This design was run with a modified .lib file in place of the original IHP SG13G2 PDK's. Gate delays, capacitances and power were changed (see the excerpt below), so these are not the results of the original IHP SG13G2. The PDK's .lef, .gds and wire RC files are unchanged.

<file path="src/rtl/apb_pkg.sv">
// Shared definitions for the APB register-file completer.
//   - APB bus widths
//   - FSM state encoding of the completer handshake
//   - word_index(): byte address -> 32-bit word index
package apb_pkg;

  localparam int APB_AW = 32;
  localparam int APB_DW = 32;

  typedef enum logic [1:0] {
    ST_IDLE = 2'd0,
    ST_WAIT = 2'd1,
    ST_RESP = 2'd2
  } apb_state_e;

  // Only bits [5:2] of the byte address select a word; [1:0] are checked
  // separately for alignment.
  function automatic logic [3:0] word_index(input logic [5:0] addr);
    return addr[5:2];
  endfunction

endpackage

</file>
<file path="src/rtl/apb_wait_counter.sv">
// Wait-state down-counter for the APB completer.
// Ports:
//   clk_i       clock, rising edge
//   rst_i       synchronous active-high reset (count -> 0)
//   load_i      load load_val_i into the counter
//   load_val_i  value to load (number of wait cycles)
//   dec_i       decrement by one (saturates at zero)
//   count_o     current count
//   expired_o   high while count == 1, i.e. the last wait cycle
module apb_wait_counter (
  input  logic       clk_i,
  input  logic       rst_i,
  input  logic       load_i,
  input  logic [3:0] load_val_i,
  input  logic       dec_i,
  output logic [3:0] count_o,
  output logic       expired_o
);

  logic [3:0] count_q;
  logic [3:0] count_d;

  always_comb begin
    count_d = count_q;
    if (load_i) begin
      count_d = load_val_i;
    end else if (dec_i && (count_q != 4'd0)) begin
      count_d = count_q - 4'd1;
    end
  end

  always_ff @(posedge clk_i) begin
    if (rst_i) begin
      count_q <= 4'd0;
    end else begin
      count_q <= count_d;
    end
  end

  assign count_o   = count_q;
  assign expired_o = (count_q == 4'd1);

endmodule

</file>
<file path="src/rtl/apb_slave_regfile.sv">
// APB3 completer backed by a small register file.
// Word 0 is a read-only ID, words 1..NREG-1 are read/write control words,
// all exported flat on regs_out.
//
// Handshake (valid/ready): a transfer is requested by a SETUP cycle
// (Psel=1, Penable=0) followed by ACCESS cycles (Psel=1, Penable=1). The
// transfer completes in the single ACCESS cycle where Pready=1; Prdata and
// Pslverr are only meaningful in that cycle. Pready is a decoded register
// state, never a combinational function of the inputs.
//
// Ports:
//   pclk, preset          clock, synchronous active-high reset
//   Psel, Penable, Pwrite APB control from the bridge
//   Paddr, Pwdata         byte address (bits [5:0] decoded) and write data
//   Prdata, Pready,
//   Pslverr               APB response
//   regs_out              flat register image, word k at [32k+31:32k]
//   dbg_state_o           current handshake FSM state
module apb_slave_regfile
  import apb_pkg::*;
#(
  parameter int          NREG        = 8,
  parameter int          WAIT_CYCLES = 0,
  parameter logic [31:0] ID_VALUE    = 32'hA5B0_0001
) (
  input  logic                pclk,
  input  logic                preset,
  input  logic                Psel,
  input  logic                Penable,
  input  logic                Pwrite,
  input  logic [APB_AW-1:0]   Paddr,
  input  logic [APB_DW-1:0]   Pwdata,
  output logic [APB_DW-1:0]   Prdata,
  output logic                Pready,
  output logic                Pslverr,
  output logic [32*NREG-1:0]  regs_out,
  output apb_state_e          dbg_state_o
);

  if (WAIT_CYCLES < 0 || WAIT_CYCLES > 15) begin : g_bad_wait
    $error("apb_slave_regfile: WAIT_CYCLES must be in 0..15");
  end
  if (NREG < 2 || NREG > 16) begin : g_bad_nreg
    $error("apb_slave_regfile: NREG must be in 2..16");
  end

  apb_state_e  state_q, state_d;
  logic [5:0]  addr_q;
  logic        write_q;
  logic [31:0] wdata_q;
  logic [31:0] prdata_q;
  logic        err_q;
  logic [31:0] rw_q [1:NREG-1];

  logic        setup;
  logic        capture;
  logic        enter_resp;
  logic        commit;
  logic        cnt_load;
  logic        cnt_dec;
  logic        cnt_expired;
  logic [3:0]  cnt_value;

  logic [5:0]  dec_addr;
  logic        dec_wr;
  logic [3:0]  dec_idx;
  logic        dec_err;
  logic [31:0] rd_word;
  logic [3:0]  commit_idx;

  logic        unused_paddr;
  logic [3:0]  unused_cnt;
  assign unused_paddr = ^Paddr[APB_AW-1:6];
  assign unused_cnt   = cnt_value;

  assign setup = Psel & ~Penable;

  // With zero wait states RESP is entered straight from the SETUP edge, so
  // decode has to look at the live bus; otherwise it uses the captured copy.
  assign dec_addr = (state_q == ST_IDLE) ? Paddr[5:0] : addr_q;
  assign dec_wr   = (state_q == ST_IDLE) ? Pwrite     : write_q;
  assign dec_idx  = word_index(dec_addr);
  assign dec_err  = (dec_addr[1:0] != 2'b00) ||
                    (int'(dec_idx) >= NREG)   ||
                    (dec_wr && (dec_idx == 4'd0));

  always_comb begin
    rd_word = 32'd0;
    if (dec_idx == 4'd0) begin
      rd_word = ID_VALUE;
    end else begin
      for (int k = 1; k < NREG; k++) begin
        if (int'(dec_idx) == k) rd_word = rw_q[k];
      end
    end
  end

  apb_wait_counter u_wait_counter (
    .clk_i      (pclk),
    .rst_i      (preset),
    .load_i     (cnt_load),
    .load_val_i (4'(WAIT_CYCLES)),
    .dec_i      (cnt_dec),
    .count_o    (cnt_value),
    .expired_o  (cnt_expired)
  );

  always_comb begin
    state_d    = state_q;
    capture    = 1'b0;
    enter_resp = 1'b0;
    commit     = 1'b0;
    cnt_load   = 1'b0;
    cnt_dec    = 1'b0;
    case (state_q)
      ST_IDLE: begin
        if (setup) begin
          capture = 1'b1;
          if (WAIT_CYCLES > 0) begin
            state_d  = ST_WAIT;
            cnt_load = 1'b1;
          end else begin
            state_d    = ST_RESP;
            enter_resp = 1'b1;
          end
        end
      end
      ST_WAIT: begin
        if (!Psel) begin
          state_d = ST_IDLE;
        end else if (cnt_expired) begin
          state_d    = ST_RESP;
          enter_resp = 1'b1;
        end else begin
          cnt_dec = 1'b1;
        end
      end
      ST_RESP: begin
        state_d = ST_IDLE;
        // err_q already folds in the read-only check on word 0.
        commit  = Psel & Penable & write_q & ~err_q;
      end
      default: state_d = ST_IDLE;
    endcase
  end

  assign commit_idx = word_index(addr_q);

  always_ff @(posedge pclk) begin
    if (preset) begin
      state_q  <= ST_IDLE;
      addr_q   <= 6'd0;
      write_q  <= 1'b0;
      wdata_q  <= 32'd0;
      prdata_q <= 32'd0;
      err_q    <= 1'b0;
      for (int k = 1; k < NREG; k++) rw_q[k] <= 32'd0;
    end else begin
      state_q <= state_d;
      if (capture) begin
        addr_q  <= Paddr[5:0];
        write_q <= Pwrite;
        wdata_q <= Pwdata;
      end
      if (enter_resp) begin
        prdata_q <= (dec_wr || dec_err) ? 32'd0 : rd_word;
        err_q    <= dec_err;
      end else if (state_q == ST_RESP) begin
        prdata_q <= 32'd0;
        err_q    <= 1'b0;
      end
      if (commit) begin
        for (int k = 1; k < NREG; k++) begin
          if (int'(commit_idx) == k) rw_q[k] <= wdata_q;
        end
      end
    end
  end

  assign Pready      = (state_q == ST_RESP);
  assign Pslverr     = err_q & (state_q == ST_RESP);
  assign Prdata      = prdata_q;
  assign dbg_state_o = state_q;

  always_comb begin
    regs_out        = '0;
    regs_out[31:0]  = ID_VALUE;
    for (int k = 1; k < NREG; k++) regs_out[32*k +: 32] = rw_q[k];
  end

endmodule

</file>
<file path="config.mk">
export PLATFORM = ihp-sg13g2
export DESIGN_NAME = apb_slave_regfile
export DESIGN_NICKNAME = d
export VERILOG_FILES = /design/src/rtl/apb_pkg.sv /design/src/rtl/apb_wait_counter.sv /design/src/rtl/apb_slave_regfile.sv
export SDC_FILE = /design/constraint.sdc
export NUM_CORES = 1
export LEC_CHECK = 0
export BUFFER_PORTS_ARGS = -buffer_cell sg13g2_buf_2
export CORE_MARGIN = 35
export CORE_UTILIZATION = 55
export DETAILED_ROUTE_END_ITERATION = 10
export LIB_FILES = /design/modified/sg13g2_stdcell_typ_1p20V_25C.lib
export PLACE_DENSITY = 0.88
export SLEW_MARGIN = 5
export SYNTH_ARGS = -nofsm -noshare
export SYNTH_HDL_FRONTEND = slang
export SYNTH_SLANG_ARGS = --single-unit
</file>
<file path="constraint.sdc">
create_clock -name pclk -period 3 [get_ports pclk]
set_input_delay 0.15 -clock pclk [delete_from_list [all_inputs] [get_ports pclk]]
set_output_delay 0.15 -clock pclk [all_outputs]
set_load 0.05 [all_outputs]
</file>
<file path="ihp-sg13g2_excerpts/config.mk">
# Some lines of ihp-sg13g2/config.mk
# The design's config.mk overrides what is set with ?=.
export DONT_USE_CELLS += \
sg13g2_lgcp_1 \
sg13g2_sighold \
sg13g2_slgcp_1 \
sg13g2_dfrbp_2
export CORE_MARGIN ?= 17.5
export PLACE_DENSITY ?= 0.65
export MIN_ROUTING_LAYER    ?= Metal2
export MAX_ROUTING_LAYER    ?= Metal5
</file>
<file path="ihp-sg13g2_excerpts/tech.lef">
# Some lines of ihp-sg13g2/lef/sg13g2_tech.lef
LAYER Metal1
  TYPE ROUTING ;
  DIRECTION HORIZONTAL ;
  PITCH 0.42 ;
  WIDTH 0.16 ;
END Metal1
LAYER Metal2
  TYPE ROUTING ;
  DIRECTION VERTICAL ;
  PITCH 0.48 ;
  WIDTH 0.20 ;
END Metal2
LAYER Metal3
  TYPE ROUTING ;
  DIRECTION HORIZONTAL ;
  PITCH 0.42 ;
  WIDTH 0.20 ;
END Metal3
LAYER Metal4
  TYPE ROUTING ;
  DIRECTION VERTICAL ;
  PITCH 0.48 ;
  WIDTH 0.20 ;
END Metal4
LAYER Metal5
  TYPE ROUTING ;
  DIRECTION HORIZONTAL ;
  PITCH 0.42 ;
  WIDTH 0.20 ;
END Metal5
# Some lines of ihp-sg13g2/lef/sg13g2_stdcell.lef
SITE CoreSite
  CLASS CORE ;
  SIZE 0.48 BY 3.78 ;
END CoreSite
</file>
<file path="ihp-sg13g2_excerpts/setRC.tcl">
# Some lines of ihp-sg13g2/setRC.tcl
# kohm/um and pF/um, for estimates until the routed wires are extracted.
set_layer_rc -layer Metal2 -resistance 2.53519E-03 -capacitance 1.69121E-04
set_layer_rc -layer Metal3 -resistance 1.54329E-03 -capacitance 1.82832E-04
set_layer_rc -layer Metal4 -resistance 6.31424E-04 -capacitance 1.66454E-04
set_layer_rc -layer Metal5 -resistance 6.84051E-04 -capacitance 8.57431E-05
set_wire_rc -signal -resistance 2.07259E-03 -capacitance 1.73072E-04
set_wire_rc -clock -resistance 2.48603E-03 -capacitance 1.44812E-04
</file>
<file path="ihp-sg13g2_excerpts/modified/cells.lib">
/* modified .lib: these are not the original PDK's values */
/* Excerpt of the modified library that the flow read. Cells: for some kinds of gate, the type with
   the most instances after synthesis of run 1. Some cells of the worst setup path after synthesis
   of run 1 are included. Some of that path's arcs have their delay table, with only the index
   points near the path's slews and loads. Where several tables fit an arc's edges, the slowest sets
   its delay; tables that set no delay on this path are left out. Further tables are examples, with
   their first few index points only. Everything else is left out. */
/* /design/modified/sg13g2_stdcell_typ_1p20V_25C.lib (modified) */
library (sg13g2_stdcell_typ_1p20V_25C) {
  delay_model : table_lookup;
  capacitive_load_unit (1,pf);
  leakage_power_unit : "1pW";
  time_unit : "1ns";
  voltage_unit : "1V";
  nom_voltage : 1.2;
  power_lut_template (POWER_7x7ds1) {
    variable_1 : input_transition_time;
    variable_2 : total_output_net_capacitance;
  }
  lu_table_template (TIMING_DELAY_7x7ds1) {
    variable_1 : input_net_transition;
    variable_2 : total_output_net_capacitance;
  }
  power_lut_template (passive_POWER_7x1ds1) {
    variable_1 : input_transition_time;
  }
  cell (sg13g2_a221oi_1) {
    area : 14.5152;
    pin (Y) {
      direction : "output";
      function : "!((A1*A2)+(B1*B2)+C1)";
      max_capacitance : 0.3;
      timing () {
        related_pin : "A2";
        timing_sense : negative_unate;
        timing_type : combinational;
        when : "(A1 * B1 * !B2 * !C1)";
        cell_rise (TIMING_DELAY_7x7ds1) {
          index_1 ("0.0186, 0.0966, 0.174");
          index_2 ("0.001, 0.0234, 0.039");
          values ( \
            "0.15658, 0.420128, 0.601272", \
            "0.196532, 0.46174, 0.643157", \
            "0.223674, 0.492653, 0.674359" \
          );
        }
      }
    }
    pin (A1) {
      direction : "input";
      capacitance : 0.0026699;
      rise_capacitance : 0.00264712;
      fall_capacitance : 0.00269266;
    }
    pin (A2) {
      direction : "input";
      capacitance : 0.00270222;
      rise_capacitance : 0.00274568;
      fall_capacitance : 0.00265877;
    }
    pin (B1) {
      direction : "input";
      capacitance : 0.00263208;
      rise_capacitance : 0.00262459;
      fall_capacitance : 0.00263956;
    }
    pin (B2) {
      direction : "input";
      capacitance : 0.00271853;
      rise_capacitance : 0.00277672;
      fall_capacitance : 0.00266035;
    }
    pin (C1) {
      direction : "input";
      capacitance : 0.00257031;
      rise_capacitance : 0.00264003;
      fall_capacitance : 0.00250059;
    }
  }
  cell (sg13g2_a22oi_1) {
    area : 10.8486;
    cell_leakage_power : 116.647;
    pin (Y) {
      direction : "output";
      function : "!((A1*A2)+(B1*B2))";
      max_capacitance : 0.3;
    }
    pin (A1) {
      direction : "input";
      capacitance : 0.00279325;
      rise_capacitance : 0.00277251;
      fall_capacitance : 0.00281399;
    }
    pin (A2) {
      direction : "input";
      capacitance : 0.00278612;
      rise_capacitance : 0.00283235;
      fall_capacitance : 0.0027399;
    }
    pin (B1) {
      direction : "input";
      capacitance : 0.00273408;
      rise_capacitance : 0.00285754;
      fall_capacitance : 0.00261063;
    }
    pin (B2) {
      direction : "input";
      capacitance : 0.00271385;
      rise_capacitance : 0.00277091;
      fall_capacitance : 0.0026568;
    }
  }
  cell (sg13g2_and2_1) {
    area : 9.072;
    cell_leakage_power : 99.0792;
    pin (X) {
      direction : "output";
      function : "(A*B)";
      max_capacitance : 0.3;
      timing () {
        related_pin : "A";
        timing_sense : positive_unate;
        timing_type : combinational;
        cell_rise (TIMING_DELAY_7x7ds1) {
          index_1 ("0.0186, 0.0966, 0.174");
          index_2 ("0.001, 0.0234, 0.039");
          values ( \
            "0.0762421, 0.155344, 0.205603", \
            "0.11326, 0.193482, 0.243653", \
            "0.137553, 0.218724, 0.269155" \
          );
        }
      }
    }
    pin (A) {
      direction : "input";
      capacitance : 0.00249171;
      rise_capacitance : 0.00249348;
      fall_capacitance : 0.00248993;
    }
    pin (B) {
      direction : "input";
      capacitance : 0.0024854;
      rise_capacitance : 0.00253771;
      fall_capacitance : 0.00243309;
    }
  }
  cell (sg13g2_buf_1) {
    area : 7.2576;
    cell_leakage_power : 120.246;
    pin (X) {
      direction : "output";
      function : "A";
      max_capacitance : 0.3;
    }
    pin (A) {
      direction : "input";
      capacitance : 0.00217285;
      rise_capacitance : 0.00220102;
      fall_capacitance : 0.00214469;
    }
  }
  cell (sg13g2_buf_16) {
    area : 45.36;
    pin (X) {
      direction : "output";
      function : "A";
      max_capacitance : 4.8;
      timing () {
        related_pin : "A";
        timing_sense : positive_unate;
        timing_type : combinational;
        cell_rise (TIMING_DELAY_7x7ds1) {
          index_1 ("0.3294, 0.6408");
          index_2 ("0.001, 0.3744, 0.624");
          values ( \
            "0.254863, 0.390052, 0.462131", \
            "0.335868, 0.488045, 0.559048" \
          );
        }
      }
    }
    pin (A) {
      direction : "input";
      capacitance : 0.0163679;
      rise_capacitance : 0.0166424;
      fall_capacitance : 0.0160934;
    }
  }
  cell (sg13g2_dfrbpq_1) {
    area : 48.9888;
    cell_leakage_power : 505.411;
    pin (Q) {
      direction : "output";
      function : "IQ";
      max_capacitance : 0.3;
      timing () {
        related_pin : "CLK";
        timing_sense : non_unate;
        timing_type : rising_edge;
        cell_rise (TIMING_DELAY_7x7ds1) {
          index_1 ("0.0186, 0.0966, 0.174");
          index_2 ("0.039, 0.0648, 0.108");
          values ( \
            "0.439688, 0.558992, 0.757431", \
            "0.503202, 0.621912, 0.820483", \
            "0.545594, 0.664286, 0.862795" \
          );
        }
      }
    }
    pin (CLK) {
      direction : "input";
      capacitance : 0.00246502;
      rise_capacitance : 0.00264272;
      fall_capacitance : 0.00225769;
      internal_power () {
        rise_power (passive_POWER_7x1ds1) {
          index_1 ("0.0186, 0.0966");
          values ( \
            "0.0107154, 0.0103407" \
          );
        }
      }
    }
    pin (D) {
      direction : "input";
      capacitance : 0.00126346;
      rise_capacitance : 0.00125448;
      fall_capacitance : 0.00127245;
    }
    pin (RESET_B) {
      direction : "input";
      capacitance : 0.00452713;
      rise_capacitance : 0.00453597;
      fall_capacitance : 0.00451976;
    }
    ff (IQ,IQN) {
      clear : "RESET_B'";
      clocked_on : "CLK";
      next_state : "D";
    }
  }
  cell (sg13g2_inv_1) {
    area : 5.4432;
    cell_leakage_power : 52.2927;
    pin (Y) {
      direction : "output";
      function : "!(A)";
      max_capacitance : 0.3;
      timing () {
        related_pin : "A";
        timing_sense : negative_unate;
        timing_type : combinational;
        cell_rise (TIMING_DELAY_7x7ds1) {
          index_1 ("0.0186, 0.0966, 0.174");
          index_2 ("0.001, 0.0234");
          values ( \
            "0.0289962, 0.119705", \
            "0.0561651, 0.179604", \
            "0.0697376, 0.227052" \
          );
        }
      }
    }
    pin (A) {
      direction : "input";
      capacitance : 0.00324022;
      rise_capacitance : 0.0032987;
      fall_capacitance : 0.00318175;
    }
  }
  cell (sg13g2_mux2_1) {
    area : 18.144;
    cell_leakage_power : 266.046;
    pin (X) {
      direction : "output";
      function : "(!S*A0)+(S*A1)";
      max_capacitance : 0.3;
      timing () {
        related_pin : "S";
        timing_sense : negative_unate;
        timing_type : combinational;
        when : "(A0 * !A1)";
        cell_fall (TIMING_DELAY_7x7ds1) {
          index_1 ("0.0186, 0.0966, 0.174");
          index_2 ("0.001, 0.0234");
          values ( \
            "0.257809, 0.380712", \
            "0.319905, 0.442674", \
            "0.359475, 0.482025" \
          );
        }
      }
    }
    pin (A0) {
      direction : "input";
      capacitance : 0.00239127;
      rise_capacitance : 0.00242779;
      fall_capacitance : 0.00235475;
    }
    pin (A1) {
      direction : "input";
      capacitance : 0.00248076;
      rise_capacitance : 0.00251713;
      fall_capacitance : 0.0024444;
    }
    pin (S) {
      direction : "input";
      capacitance : 0.00434327;
      rise_capacitance : 0.00438307;
      fall_capacitance : 0.00430347;
    }
  }
  cell (sg13g2_nand2_1) {
    area : 7.2576;
    cell_leakage_power : 110.494;
    pin (Y) {
      direction : "output";
      function : "!(A*B)";
      max_capacitance : 0.3;
      timing () {
        related_pin : "A";
        timing_sense : negative_unate;
        timing_type : combinational;
        cell_rise (TIMING_DELAY_7x7ds1) {
          index_1 ("0.0186, 0.0966");
          index_2 ("0.001, 0.0234, 0.039");
          values ( \
            "0.0338498, 0.129422, 0.193843", \
            "0.0651213, 0.192974, 0.259694" \
          );
        }
      }
      internal_power () {
        related_pin : "B";
        rise_power (POWER_7x7ds1) {
          index_1 ("0.0186, 0.0966, 0.174");
          index_2 ("0.001, 0.0234");
          values ( \
            "0.00120843, 0.00129983", \
            "0.00111393, 0.0012155", \
            "0.001186, 0.0011773" \
          );
        }
      }
    }
    pin (A) {
      direction : "input";
      capacitance : 0.00320338;
      rise_capacitance : 0.00324968;
      fall_capacitance : 0.00315708;
    }
    pin (B) {
      direction : "input";
      capacitance : 0.00330571;
      rise_capacitance : 0.00343659;
      fall_capacitance : 0.00317482;
    }
  }
  cell (sg13g2_nor2b_1) {
    area : 9.072;
    cell_leakage_power : 157.612;
    pin (Y) {
      direction : "output";
      function : "!(A+!B_N)";
      max_capacitance : 0.3;
      timing () {
        related_pin : "B_N";
        timing_sense : positive_unate;
        timing_type : combinational;
        cell_fall (TIMING_DELAY_7x7ds1) {
          index_1 ("0.0186, 0.0966");
          index_2 ("0.001, 0.0234, 0.039");
          values ( \
            "0.122572, 0.234872, 0.307663", \
            "0.192034, 0.30679, 0.379744" \
          );
        }
      }
    }
    pin (A) {
      direction : "input";
      capacitance : 0.00230955;
      rise_capacitance : 0.00236793;
      fall_capacitance : 0.00225117;
    }
    pin (B_N) {
      direction : "input";
      capacitance : 0.00179008;
      rise_capacitance : 0.00181394;
      fall_capacitance : 0.00176623;
    }
  }
  cell (sg13g2_o21ai_1) {
    area : 9.072;
    cell_leakage_power : 96.2464;
    pin (Y) {
      direction : "output";
      function : "!((A1+A2)*B1)";
      max_capacitance : 0.3;
      timing () {
        related_pin : "A1";
        timing_sense : negative_unate;
        timing_type : combinational;
        cell_fall (TIMING_DELAY_7x7ds1) {
          index_1 ("0.174, 0.3294, 0.6408");
          index_2 ("0.001, 0.0234");
          values ( \
            "0.158199, 0.363084", \
            "0.196187, 0.448006", \
            "0.242162, 0.578086" \
          );
        }
      }
      internal_power () {
        related_pin : "B1";
        rise_power (POWER_7x7ds1) {
          index_1 ("0.0186, 0.0966, 0.174");
          index_2 ("0.001, 0.0234, 0.039");
          values ( \
            "0.000932116, 0.00121478, 0.00121058", \
            "0.000847703, 0.00108487, 0.00110632", \
            "0.000929313, 0.00100525, 0.0010803" \
          );
        }
      }
    }
    pin (A1) {
      direction : "input";
      capacitance : 0.00387728;
      rise_capacitance : 0.00398381;
      fall_capacitance : 0.00377076;
    }
    pin (A2) {
      direction : "input";
      capacitance : 0.00384169;
      rise_capacitance : 0.00405667;
      fall_capacitance : 0.00362671;
    }
    pin (B1) {
      direction : "input";
      capacitance : 0.00369107;
      rise_capacitance : 0.00379456;
      fall_capacitance : 0.00358759;
    }
  }
  cell (sg13g2_or2_1) {
    area : 9.072;
    cell_leakage_power : 104.554;
    pin (X) {
      direction : "output";
      function : "(A+B)";
      max_capacitance : 0.3;
      timing () {
        related_pin : "A";
        timing_sense : positive_unate;
        timing_type : combinational;
        cell_rise (TIMING_DELAY_7x7ds1) {
          index_1 ("0.0186, 0.0966");
          index_2 ("0.001, 0.0234");
          values ( \
            "0.0918777, 0.199416", \
            "0.152455, 0.260846" \
          );
        }
      }
    }
    pin (A) {
      direction : "input";
      capacitance : 0.00281437;
      rise_capacitance : 0.0028036;
      fall_capacitance : 0.00282514;
    }
    pin (B) {
      direction : "input";
      capacitance : 0.00261872;
      rise_capacitance : 0.00267781;
      fall_capacitance : 0.00255961;
    }
  }
  cell (sg13g2_tiehi) {
    area : 7.2576;
    cell_leakage_power : 80.7119;
    pin (L_HI) {
      direction : "output";
      function : "1";
    }
  }
  cell (sg13g2_xnor2_1) {
    area : 14.5152;
    cell_leakage_power : 190.872;
    pin (Y) {
      direction : "output";
      function : "!(A^B)";
      max_capacitance : 0.3;
      timing () {
        related_pin : "A";
        timing_sense : non_unate;
        timing_type : combinational;
        cell_rise (TIMING_DELAY_7x7ds1) {
          index_1 ("0.0186, 0.0966");
          index_2 ("0.001, 0.0234, 0.039");
          values ( \
            "0.100633, 0.344868, 0.511242", \
            "0.151585, 0.404379, 0.571426" \
          );
        }
      }
    }
    pin (A) {
      direction : "input";
      capacitance : 0.00579044;
      rise_capacitance : 0.00582463;
      fall_capacitance : 0.00575626;
    }
    pin (B) {
      direction : "input";
      capacitance : 0.00524096;
      rise_capacitance : 0.0052629;
      fall_capacitance : 0.00521902;
    }
  }
}
</file>
The following results are with the modified .lib, not the original.
The excerpt's cells in the synthesized netlist of run 1
- cells by type (library cell ; number ; area of all instances (um^2)):
    dfrbpq_1 ; 297 ; 14549.7
    nand2_1 ; 263 ; 1908.7
    o21ai_1 ; 188 ; 1705.5
    buf_1 ; 102 ; 740.3
    mux2_1 ; 92 ; 1669.2
    a22oi_1 ; 70 ; 759.4
    nor2b_1 ; 67 ; 607.8
    a221oi_1 ; 17 ; 246.8
    inv_1 ; 17 ; 92.5
    and2_1 ; 12 ; 108.9
    or2_1 ; 11 ; 99.8
    buf_16 ; 3 ; 136.1
    xnor2_1 ; 2 ; 29.0
    tiehi ; 1 ; 7.3
    other types (24) ; 460 ; 5074.9
    total ; 1602 ; 27735.9

Slew, load and delay along the worst setup path after synthesis of run 1
No wires, ideal clock.
- path kind: register -> register
- clock arrival at the launching flip-flop: 0.0000 ns
- arc by arc (library cell ; arc ; edges ; input transition (ns) ; fanout ; load capacitance (pF) ; arc delay (ns)):
    dfrbpq_1 ; CLK -> Q ; rise -> rise ; 0.0000 ; 3 ; 0.0688 ; 0.5626
    buf_16 ; A -> X ; rise -> rise ; 0.4735 ; 5 ; 0.0310 ; 0.3038
    mux2_1 ; S -> X ; rise -> fall ; 0.0696 ; 1 ; 0.0081 ; 0.3372
    buf_8 ; A -> X ; fall -> fall ; 0.0935 ; 9 ; 0.0323 ; 0.1825
    nor2b_1 ; B_N -> Y ; fall -> fall ; 0.0498 ; 1 ; 0.0034 ; 0.1625
    buf_4 ; A -> X ; fall -> fall ; 0.0553 ; 8 ; 0.0265 ; 0.1624
    buf_8 ; A -> X ; fall -> fall ; 0.0598 ; 10 ; 0.0266 ; 0.1523
    a221oi_1 ; A2 -> Y ; fall -> rise ; 0.0446 ; 1 ; 0.0040 ; 0.2050
    o21ai_1 ; A1 -> Y ; rise -> fall ; 0.1921 ; 1 ; 0.0023 ; 0.1749
    a21o_1 ; B1 -> X ; fall -> fall ; 0.0955 ; 1 ; 0.0013 ; 0.1622
- data arrival time: 2.4055 ns
- required time: 2.7979 ns
- setup slack: 0.3924 ns

The following results are with the modified .lib, not the original.
==> impl_metrics.tcl, run 1 <==
set metrics [dict create \
    status "finished, final reports clean" \
    required_ps 3270 \
    hold_start "Pwdata[27]" \
    die_area_sq_um 86800 \
    cp.depth 8 \
    worstSkewPairLatency_ps 570 \
    die_h_um 295 \
    synth_area_leaders "dfrbpq_1 (52%), nand2_1 (6.9%), o21ai_1 (6.1%)" \
    p_per_area_nw_per_um2 232 \
    core_area_sq_um 49100 \
    maxCapViolCount 0 \
    end_kind "register" \
    slowest_delay_ps 410 \
    cp-start-kind "register" \
    dpl_worst_slack_ps -128 \
    tapCellCount 0 \
    clock_path_buffers 3 \
    p_leak_nw 1420 \
    grt_max_degree 9 \
    clock_sinks 297 \
    max_slew_margin 0.757 \
    layout-area-overhead-vs-synth_pct 27.0 \
    register_area_sq_um 14600 \
    yosys_warnings 2 \
    ys_seq_area_frac 0.525 \
    worstReg2RegEnd "rw_q[0][121]" \
    critical_path_class "reg2reg" \
    ir_drop_v 0.00383 \
    routed_via_density 6.17 \
    ff2ff_path_depth 8 \
    finalHoldViolCount 0 \
    rsz0062_at_grt "yes" \
    grt-ovfl-total 0 \
    wl_per_cell_um 36.4 \
    crit_end "rw_q[0][121]" \
    r2r_slack_ps 70 \
    yosysUniqueCellTypes 38 \
    ys_seq_elements 297 \
    path_clk_slew_ps 50 \
    num-nets-final 2405 \
    setup_ws_ps 67.7 \
    min_period_ps 2930 \
    grt_pass1_wl_mm 118 \
    finalSetupViolations 0 \
    crit_arrival_ps 3200 \
    crit_slowest_cell "dfrbpq_2" \
    synth_cells 1602 \
    antenna_cells 0 \
    rr_startpoint "dbg_state_o[1]" \
    start_util 0.564 \
    drive_gt1_frac 0.195 \
    fin_cells 2338 \
    synth_area_per_cell_sq_um 17.3 \
    drv_fanout 0 \
    antenna_found_initial 0 \
    firstDrtPassIters 5 \
    grtUsageTotal 0.123 \
    die_w_um 295 \
    worst_pin_slew_ps 609 \
    drt_iter0_drc 1182 \
    path_delay_family "simple AND/OR/NAND/NOR gates" \
    drc 0 \
    fmax_mhz 341 \
    cts_buffers 47 \
    period_share 0.977 \
    synth.cell_area_sq_um 27700 \
    crit_fanout 8 \
    crit_chain "buf_4 -> nand4_1 -> or2_1 -> nor3_2 -> buf_1 -> buf_2 -> nand2_1 -> o21ai_1" \
    cts_tree "built" \
    dpl.hpwl_mm 66.9 \
    dpl_cell_area_sq_um 32300 \
    num_rows 58 \
    finalClockSkew_ps 14.9 \
    multi_input_area_sq_um 10800 \
    holdWs_ps 43.0 \
    hp-class "in2reg" \
    finalInstanceArea_sq_um 35200 \
    cts.root.buffer_cell "buf_8" \
    io_buffers 301 \
    synth_area_leader_cell "dfrbpq_1" \
    placedCellCount 2235 \
    cts_htree_levels 3 \
    place.gp.congestion 0.573 \
    synth_top_cell_area_share 0.525 \
    vias 14400 \
    drt.antenna.violating_nets 0 \
    critPathBufInv 3 \
    first_global_vias 13800 \
    slew_viol_final 0 \
    boundaryPins 361 \
    wl_mm 85.1 \
    startpoint "dbg_state_o[1]" \
    fillers 2141 \
]
-- power by group --
group | internal (mW) | total, mW | switching, mW
clock | 1.40 | 2.53 | 1.13
combinational | 0.107 | 0.392 | 0.284
sequential | 5.20 | 5.23 | 0.0334
-- worst register-to-register path, stage delays in order (launching register included) --
cell,delay [ps]
dfrbpq_2,410
buf_4,280
nand4_1,320
or2_1,380
nor3_2,310
buf_1,330
buf_2,320
nand2_1,140
o21ai_1,150
-- cells in the final DEF, fill, tap and decap left out, drive strengths merged --
cell         instances
nor2b               69
and2                12
buf                567
inv                 18
a21o                29
dlygate4sd3         38
nand3               29
mux4                 4
xnor2                2
nand3b               6
o21ai              188
nand4                6
nand2b             164
mux2                92
or3                  2
nor4                 3
and3                 2
tiehi              305
a221oi              17
a22oi               70
nor2                33
tielo               25
nand2              267
or2                 11
dfrbpq             297
a21oi               60
nor3                22
-- what timing repair did --
item / CTS / global route
cloned: 0 / 0
resized for setup: 9 / 34
setup buffers: 1 / 13
setup endpoints to repair: 75 / 200
pin swaps: 2 / 1
endpoints found under the hold margin: 38 / 0
hold buffers: 38 / 0
-- synthesized netlist by cell type (all sizes together) --
library cell  count
and3              2
and2             12
nor2b            69
mux4              4
a221oi           17
nor3             22
nand4             6
a22oi            70
tielo             1
or3               2
nand2           267
dfrbpq          297
tiehi             1
mux2             92
inv              18
nand3b            6
a21o             29
nor2             33
a21oi            60
xnor2             2
nand2b          164
or2              11
buf             197
o21ai           188
nand3            29
nor4              3
-- per-layer routing --
| layer | wire length [um] | GRT usage | part of all wire |
|---|---|---|---|
| Metal2 | 41200 | 0.304 | 0.48 |
| Metal3 | 36700 | 0.188 | 0.43 |
| Metal4 | 7010 | 0.0125 | 0.082 |
| Metal5 | 144 | 0.000557 | 0.0017 |
-- metrics by stage --
stage | total power [mW] | TNS (ps) | utilization
after floorplan | 5.55 | 0 | -
after global placement | 5.64 | -242 | 0.657
after detailed placement | 5.65 | -1500 | 0.657
after CTS | 8.10 | 0 | 0.713
after global routing | 8.30 | -72.9 | 0.717
final | 8.16 | 0 | 0.717
-- layout make-up --
type | count | share of cell area
Multi-Input combinational cell | 1088 | 0.306
Clock buffer | 51 | 0.0591
Tie cell | 330 | 0.0680
Inverter | 18 | 0.00283
Sequential cell | 297 | 0.413
Timing Repair Buffer | 554 | 0.151
-- cell families (layout without fill, tap and decap cells) --
group                  after synthesis  count (layout)  share of synthesized area
multiplexers                        96              96                     0.0657
other                                2             330                   0.000523
buffers and inverters              215             623                     0.0873
AO/OA/AOI/OAI                      364             364                      0.131
AND/OR/NAND/NOR                    626             626                      0.190
flip-flops                         297             297                      0.525
XOR/XNOR                             2               2                    0.00105
-- flip-flops by register name, summed over array words and instances (netlist names) --
| name | flops |
|---|---|
| rw_q | 224 |
| Prdata | 32 |
| wdata_q | 32 |
| addr_q | 6 |
| dbg_state_o | 1 |
| err_q | 1 |
| write_q | 1 |
-- how the worst min path moves through the flow --
stage,end,cells after the start
global placement,wdata_q[8],3
floorplan,addr_q[0],2
detailed placement,wdata_q[14],3
finish,wdata_q[27],3
CTS,wdata_q[27],3
global route,wdata_q[27],3
Power figures use the tool's default switching activity.
==> inputs of run 2 (changes only) <==
--- a/config.mk
+++ b/config.mk
@@ -6,11 +6,13 @@
 export NUM_CORES = 1
 export LEC_CHECK = 0
 export BUFFER_PORTS_ARGS = -buffer_cell sg13g2_buf_2
+export CORE_ASPECT_RATIO = 2
 export CORE_MARGIN = 35
 export CORE_UTILIZATION = 55
 export DETAILED_ROUTE_END_ITERATION = 10
 export LIB_FILES = /design/modified/sg13g2_stdcell_typ_1p20V_25C.lib
 export PLACE_DENSITY = 0.88
+export SKIP_LAST_GASP = 1
 export SLEW_MARGIN = 5
 export SYNTH_ARGS = -nofsm -noshare
 export SYNTH_HDL_FRONTEND = slang
The following results are with the modified .lib, not the original.
==> run 2 against run 1 <==
Via count down 0.46%. Maximum frequency is 1.5% lower. Largest power group unchanged. Clock-buffer cell count stayed put. Sequential share of layout area about the same. Critical endpoint is now Prdata[9]. Global-route usage is 0.10 points lower. Register-to-register slack lost 40 ps. Worst hold slack better by 33 ps.
==> impl_metrics.tcl, run 2 (synthesized netlist as in run 1, its figures left out) <==
set metrics [dict create \
    placedCellCount 2231 \
    grtUsageTotal 0.122 \
    end_kind "register" \
    first_global_vias 13700 \
    maxCapViolCount 0 \
    place.gp.congestion 0.596 \
    grt_max_degree 9 \
    clock_sinks 297 \
    finalInstanceArea_sq_um 35200 \
    io_buffers 301 \
    drive_gt1_frac 0.183 \
    hold_start "Paddr[3]" \
    num_rows 83 \
    required_ps 3190 \
    firstDrtPassIters 4 \
    slew_viol_final 0 \
    dpl_worst_slack_ps -123 \
    fin_cells 2325 \
    max_slew_margin 0.714 \
    tapCellCount 0 \
    num-nets-final 2392 \
    layout_common_cells "buf_2 (332), tiehi (305), dfrbpq_1 (296)" \
    finalSetupViolations 0 \
    drc 0 \
    rr_startpoint "addr_q[2]" \
    die_w_um 229 \
    finalHoldViolCount 0 \
    drv_fanout 0 \
    holdWs_ps 75.6 \
    start_util 0.558 \
    max_flop_register "rw_q" \
    status "finished, final reports clean" \
    min_period_ps 2980 \
    fmax_mhz 336 \
    worst_pin_slew_ps 718 \
    dpl.hpwl_mm 66.0 \
    wl_per_cell_um 36.4 \
    cts_htree_levels 3 \
    worstSkewPairLatency_ps 490 \
    crit_arrival_ps 3160 \
    wl_mm 84.6 \
    boundaryPins 361 \
    final_common_cell "buf_2" \
    grt-ovfl-total 0 \
    layout-area-overhead-vs-synth_pct 26.9 \
    vias 14300 \
    p_per_area_nw_per_um2 237 \
    antenna_found_initial 0 \
    path_clk_slew_ps 50 \
    startpoint "addr_q[2]" \
    busiest_layer "Metal2" \
    drt.antenna.violating_nets 0 \
    die_h_um 388 \
    grt_pass1_wl_mm 118 \
    use_metal2 0.295 \
    drt_iter0_drc 1121 \
    cts.root.buffer_cell "buf_16" \
    largest_reg_flops 224 \
    core_area_sq_um 49700 \
    die_area_sq_um 88700 \
    p_leak_nw 1470 \
    cts_buffers 47 \
    routed_via_density 6.17 \
    ir_drop_v 0.00438 \
    use_metal4 0.0171 \
    setup_ws_ps 22.8 \
    crit_fanout 8 \
    finalClockSkew_ps 12.8 \
    clock_path_buffers 3 \
    rsz0062_at_grt "yes" \
    critical_path_class "reg2reg" \
    hp-class "in2reg" \
    cp-start-kind "register" \
    tns_ps 0 \
    cts_tree "built" \
    period_share 0.992 \
    antenna_cells 0 \
    grt_use_metal3 0.187 \
    dpl_cell_area_sq_um 32200 \
]
[run 2: cell count changes in the layout (fill, tap and decap cells not counted), sizes merged]
cell | previous run | this run
dlygate4sd3 | 38 | 37
buf | 567 | 555
[run 2: critical path, stage by stage (launching register included)]
cell and delay [ps]:
dfrbpq_1 450, buf_1 350, nand2_2 170, o21ai_1 480
buf_8 360, buf_8 190, a22oi_1 100, nor3_1 280
a21oi_1 120, o21ai_1 170
[run 2: worst paths after layout]
| path | slack [ps] | to | cells after the start |
|---|---|---|---|
| max reg2reg | 20 | Prdata[9] | 9 |
| max | 20 | Prdata[9] | 9 |
| min reg2reg | 500 | Prdata[11] | 1 |
| min | 80 | addr_q[3] | 3 |
[run 2: routing by layer]
layer | up-vias | routed length [um]
Metal1 | 6735 | -
Metal2 | 6728 | 39900
Metal3 | 854 | 37200
Metal4 | 30 | 7390
Metal5 | - | 120
[run 2: power breakdown]
| part | total [mW] | internal, mW | switching (mW) |
|---|---|---|---|
| Clock | 2.73 | 1.55 | 1.19 |
| Sequential | 5.24 | 5.20 | 0.0344 |
| Combinational | 0.381 | 0.102 | 0.278 |
[run 2: final cells by class]
class | instances | area (sq um)
Sequential cell | 297 | 14600
Fill cell | 2165 | 14500
Multi-Input combinational cell | 1088 | 10800
Timing Repair Buffer | 541 | 5110
Tie cell | 330 | 2400
Clock buffer | 51 | 2280
Inverter | 18 | 99.8
[run 2: repair_timing]
item	4_1_cts	5_1_grt
gates resized for setup	2	17
setup buffers	0	6
pin swaps	0	5
hold endpoints to repair	37	0
hold buffers	37	0
endpoints found under the setup margin	5	135
[run 2: through the flow]
stage	total power, mW	utilization
after global routing	8.51	0.708
after CTS	8.30	0.706
after floorplan	5.55	-
final	8.35	0.708
after detailed placement	5.64	0.648
after global placement	5.64	0.648
==> inputs of run 3 (changes only) <==
--- a/config.mk
+++ b/config.mk
@@ -8,10 +8,12 @@
 export BUFFER_PORTS_ARGS = -buffer_cell sg13g2_buf_2
 export CORE_ASPECT_RATIO = 2
 export CORE_MARGIN = 35
-export CORE_UTILIZATION = 55
+export CORE_UTILIZATION = 56
+export CTS_BUF_LIST = sg13g2_buf_8
 export DETAILED_ROUTE_END_ITERATION = 10
 export LIB_FILES = /design/modified/sg13g2_stdcell_typ_1p20V_25C.lib
-export PLACE_DENSITY = 0.88
+export PLACE_DENSITY = 0.89
+export REMOVE_ABC_BUFFERS = 1
 export SKIP_LAST_GASP = 1
 export SLEW_MARGIN = 5
 export SYNTH_ARGS = -nofsm -noshare
The following results are with the modified .lib, not the original.
==> run 3 against run 2 <==
Global-route usage down 0.32 points. Clock skew up 13 ps. Sequential cell count unchanged. Sequential share of layout area up 0.99 points. Total power down 12%. Routed wire length down 3.6%. First-iteration DRC count up 19%. Sequential power about the same. Register-to-register slack better by 50 ps. Critical path type is now in2reg. Critical endpoint unchanged. Largest power group unchanged.
==> impl_metrics.tcl, run 3 (synthesized netlist as in run 1, its figures left out) <==
set metrics [dict create \
    status "finished, final reports clean" \
    die_area_sq_um 87500 \
    num-nets-final 2401 \
    final_common_cell "buf_2" \
    wl_mm 81.6 \
    finalClockSkew_ps 25.9 \
    grt_pass1_wl_mm 114 \
    register_area_sq_um 14600 \
    fmax_mhz 340 \
    slew_viol_final 0 \
    p_leak_nw 1410 \
    crit_end "Prdata[9]" \
    drive_gt1_frac 0.193 \
    drv_fanout 0 \
    crit_slowest_cell "dlygate4sd3_1" \
    die_h_um 385 \
    ff2ff_path_depth 9 \
    dpl.hpwl_mm 64.2 \
    largest_reg_flops 224 \
    routed_via_density 6.15 \
    drc 0 \
    slowest_delay_ps 650 \
    first_global_vias 13600 \
    fin_cells 2334 \
    io_buffers 301 \
    num_rows 82 \
    multi_input_area_sq_um 10800 \
    startpoint "Paddr[5]" \
    period_share 0.981 \
    grt_max_degree 9 \
    antenna_cells 0 \
    tapCellCount 0 \
    placedCellCount 2237 \
    antenna_found_initial 0 \
    fin_util 0.707 \
    place.gp.congestion 0.581 \
    cts_tree "built" \
    required_ps 3270 \
    cp-start-kind "input port" \
    grt-ovfl-total 0 \
    drt.antenna.violating_nets 0 \
    min_delay_path_depth 3 \
    crit_chain "dlygate4sd3_1 -> buf_2 -> nand2b_1 -> o21ai_1 -> buf_1 -> buf_1 -> a22oi_1 -> nor2_1 -> a221oi_1 -> o21ai_1" \
    ir_drop_v 0.00616 \
    worst_pin_slew_ps 929 \
    clock_sinks 297 \
    cts.root.buffer_cell "buf_8" \
    critical_path_class "in2reg" \
    min_period_ps 2940 \
    firstDrtPassIters 4 \
    grtUsageTotal 0.119 \
    r2r_slack_ps 70 \
    start_util 0.570 \
    p_per_area_nw_per_um2 214 \
    crit_arrival_ps 3210 \
    clock_path_buffers 3 \
    path_clk_slew_ps 60 \
    crit_fanout 8 \
    cts_buffers 47 \
    worstReg2RegEnd "rw_q[0][118]" \
    boundaryPins 361 \
    max_slew_margin 0.630 \
    layout-area-overhead-vs-synth_pct 23.9 \
    rr_startpoint "dbg_state_o[1]" \
    worstSkewPairLatency_ps 570 \
    core_area_sq_um 48700 \
    end_kind "register" \
    setup_ws_ps 58.0 \
    max_flop_register "rw_q" \
    drt_iter0_drc 1330 \
    layout_common_cells "buf_2 (349), tiehi (305), dfrbpq_1 (296)" \
    finalHoldViolCount 0 \
    hp-class "in2reg" \
    dpl_worst_slack_ps -45.2 \
    maxCapViolCount 0 \
    wl_per_cell_um 34.9 \
    cts_htree_levels 3 \
    finalSetupViolations 0 \
    vias 14400 \
    fillers 2182 \
    die_w_um 227 \
]
==> run 3: worst max-delay path, delay by kind of cell <==
kind / cells / cell delay [ps]
compound gates: 4 / 1010
buf+inv: 4 / 1580
simple gates: 2 / 470
==> run 3: power by group <==
part	internal (mW)	switching, mW
registers	5.19	0.0295
logic	0.105	0.283
clock network	0.766	0.980
total	6.06	1.29
==> run 3: worst min-delay path by stage <==
| stage | endpoint | slack (ps) | startpoint |
|---|---|---|---|
| after global placement | wdata_q[8] | 430 | Pwdata[8] |
| after floorplan | addr_q[0] | 230 | preset |
| final | wdata_q[14] | 170 | preset |
| after CTS | dbg_state_o[1] | 100 | Psel |
| after global routing | wdata_q[14] | 120 | preset |
| after detailed placement | wdata_q[14] | 440 | Pwdata[14] |
==> run 3: layout make-up <==
type                       count  area share
sequential                   297       0.423
multi-input combinational   1088       0.313
timing repair buffer         550       0.157
tie                          330      0.0697
clock buffer                  49      0.0336
inverter                      18     0.00290
clock inverter                 2    0.000475
==> run 3: timing repair <==
action / CTS / global route
setup buffers: 0 / 7
hold buffers: 39 / 0
pin swaps: 0 / 5
endpoints found under the hold margin: 39 / 0
setup endpoints to repair: 6 / 102
cloned: 0 / 0
gates resized for setup: 3 / 26
==> run 3: stage by stage <==
step	instance area [sq um]	power, mW	hold slack, ps	TNS [ps]
floorplan	27800	5.49	232	-432260
global placement	32400	5.63	431	0
detailed placement	32400	5.64	437	-93.2
CTS	34200	7.30	95.9	0
global route	34400	7.51	123	-472
finish	34400	7.35	168	0
==> run 3: per-layer routing <==
| layer | track usage | vias to the layer above | routed length (um) | share of wire |
|---|---|---|---|---|
| Metal4 | 0.00862 | 17 | 6870 | 0.084 |
| Metal5 | 0 | - | 83 | 0.0010 |
| Metal3 | 0.177 | 953 | 34600 | 0.42 |
| Metal2 | 0.302 | 6659 | 40000 | 0.49 |
| Metal1 | - | 6736 | - | - |
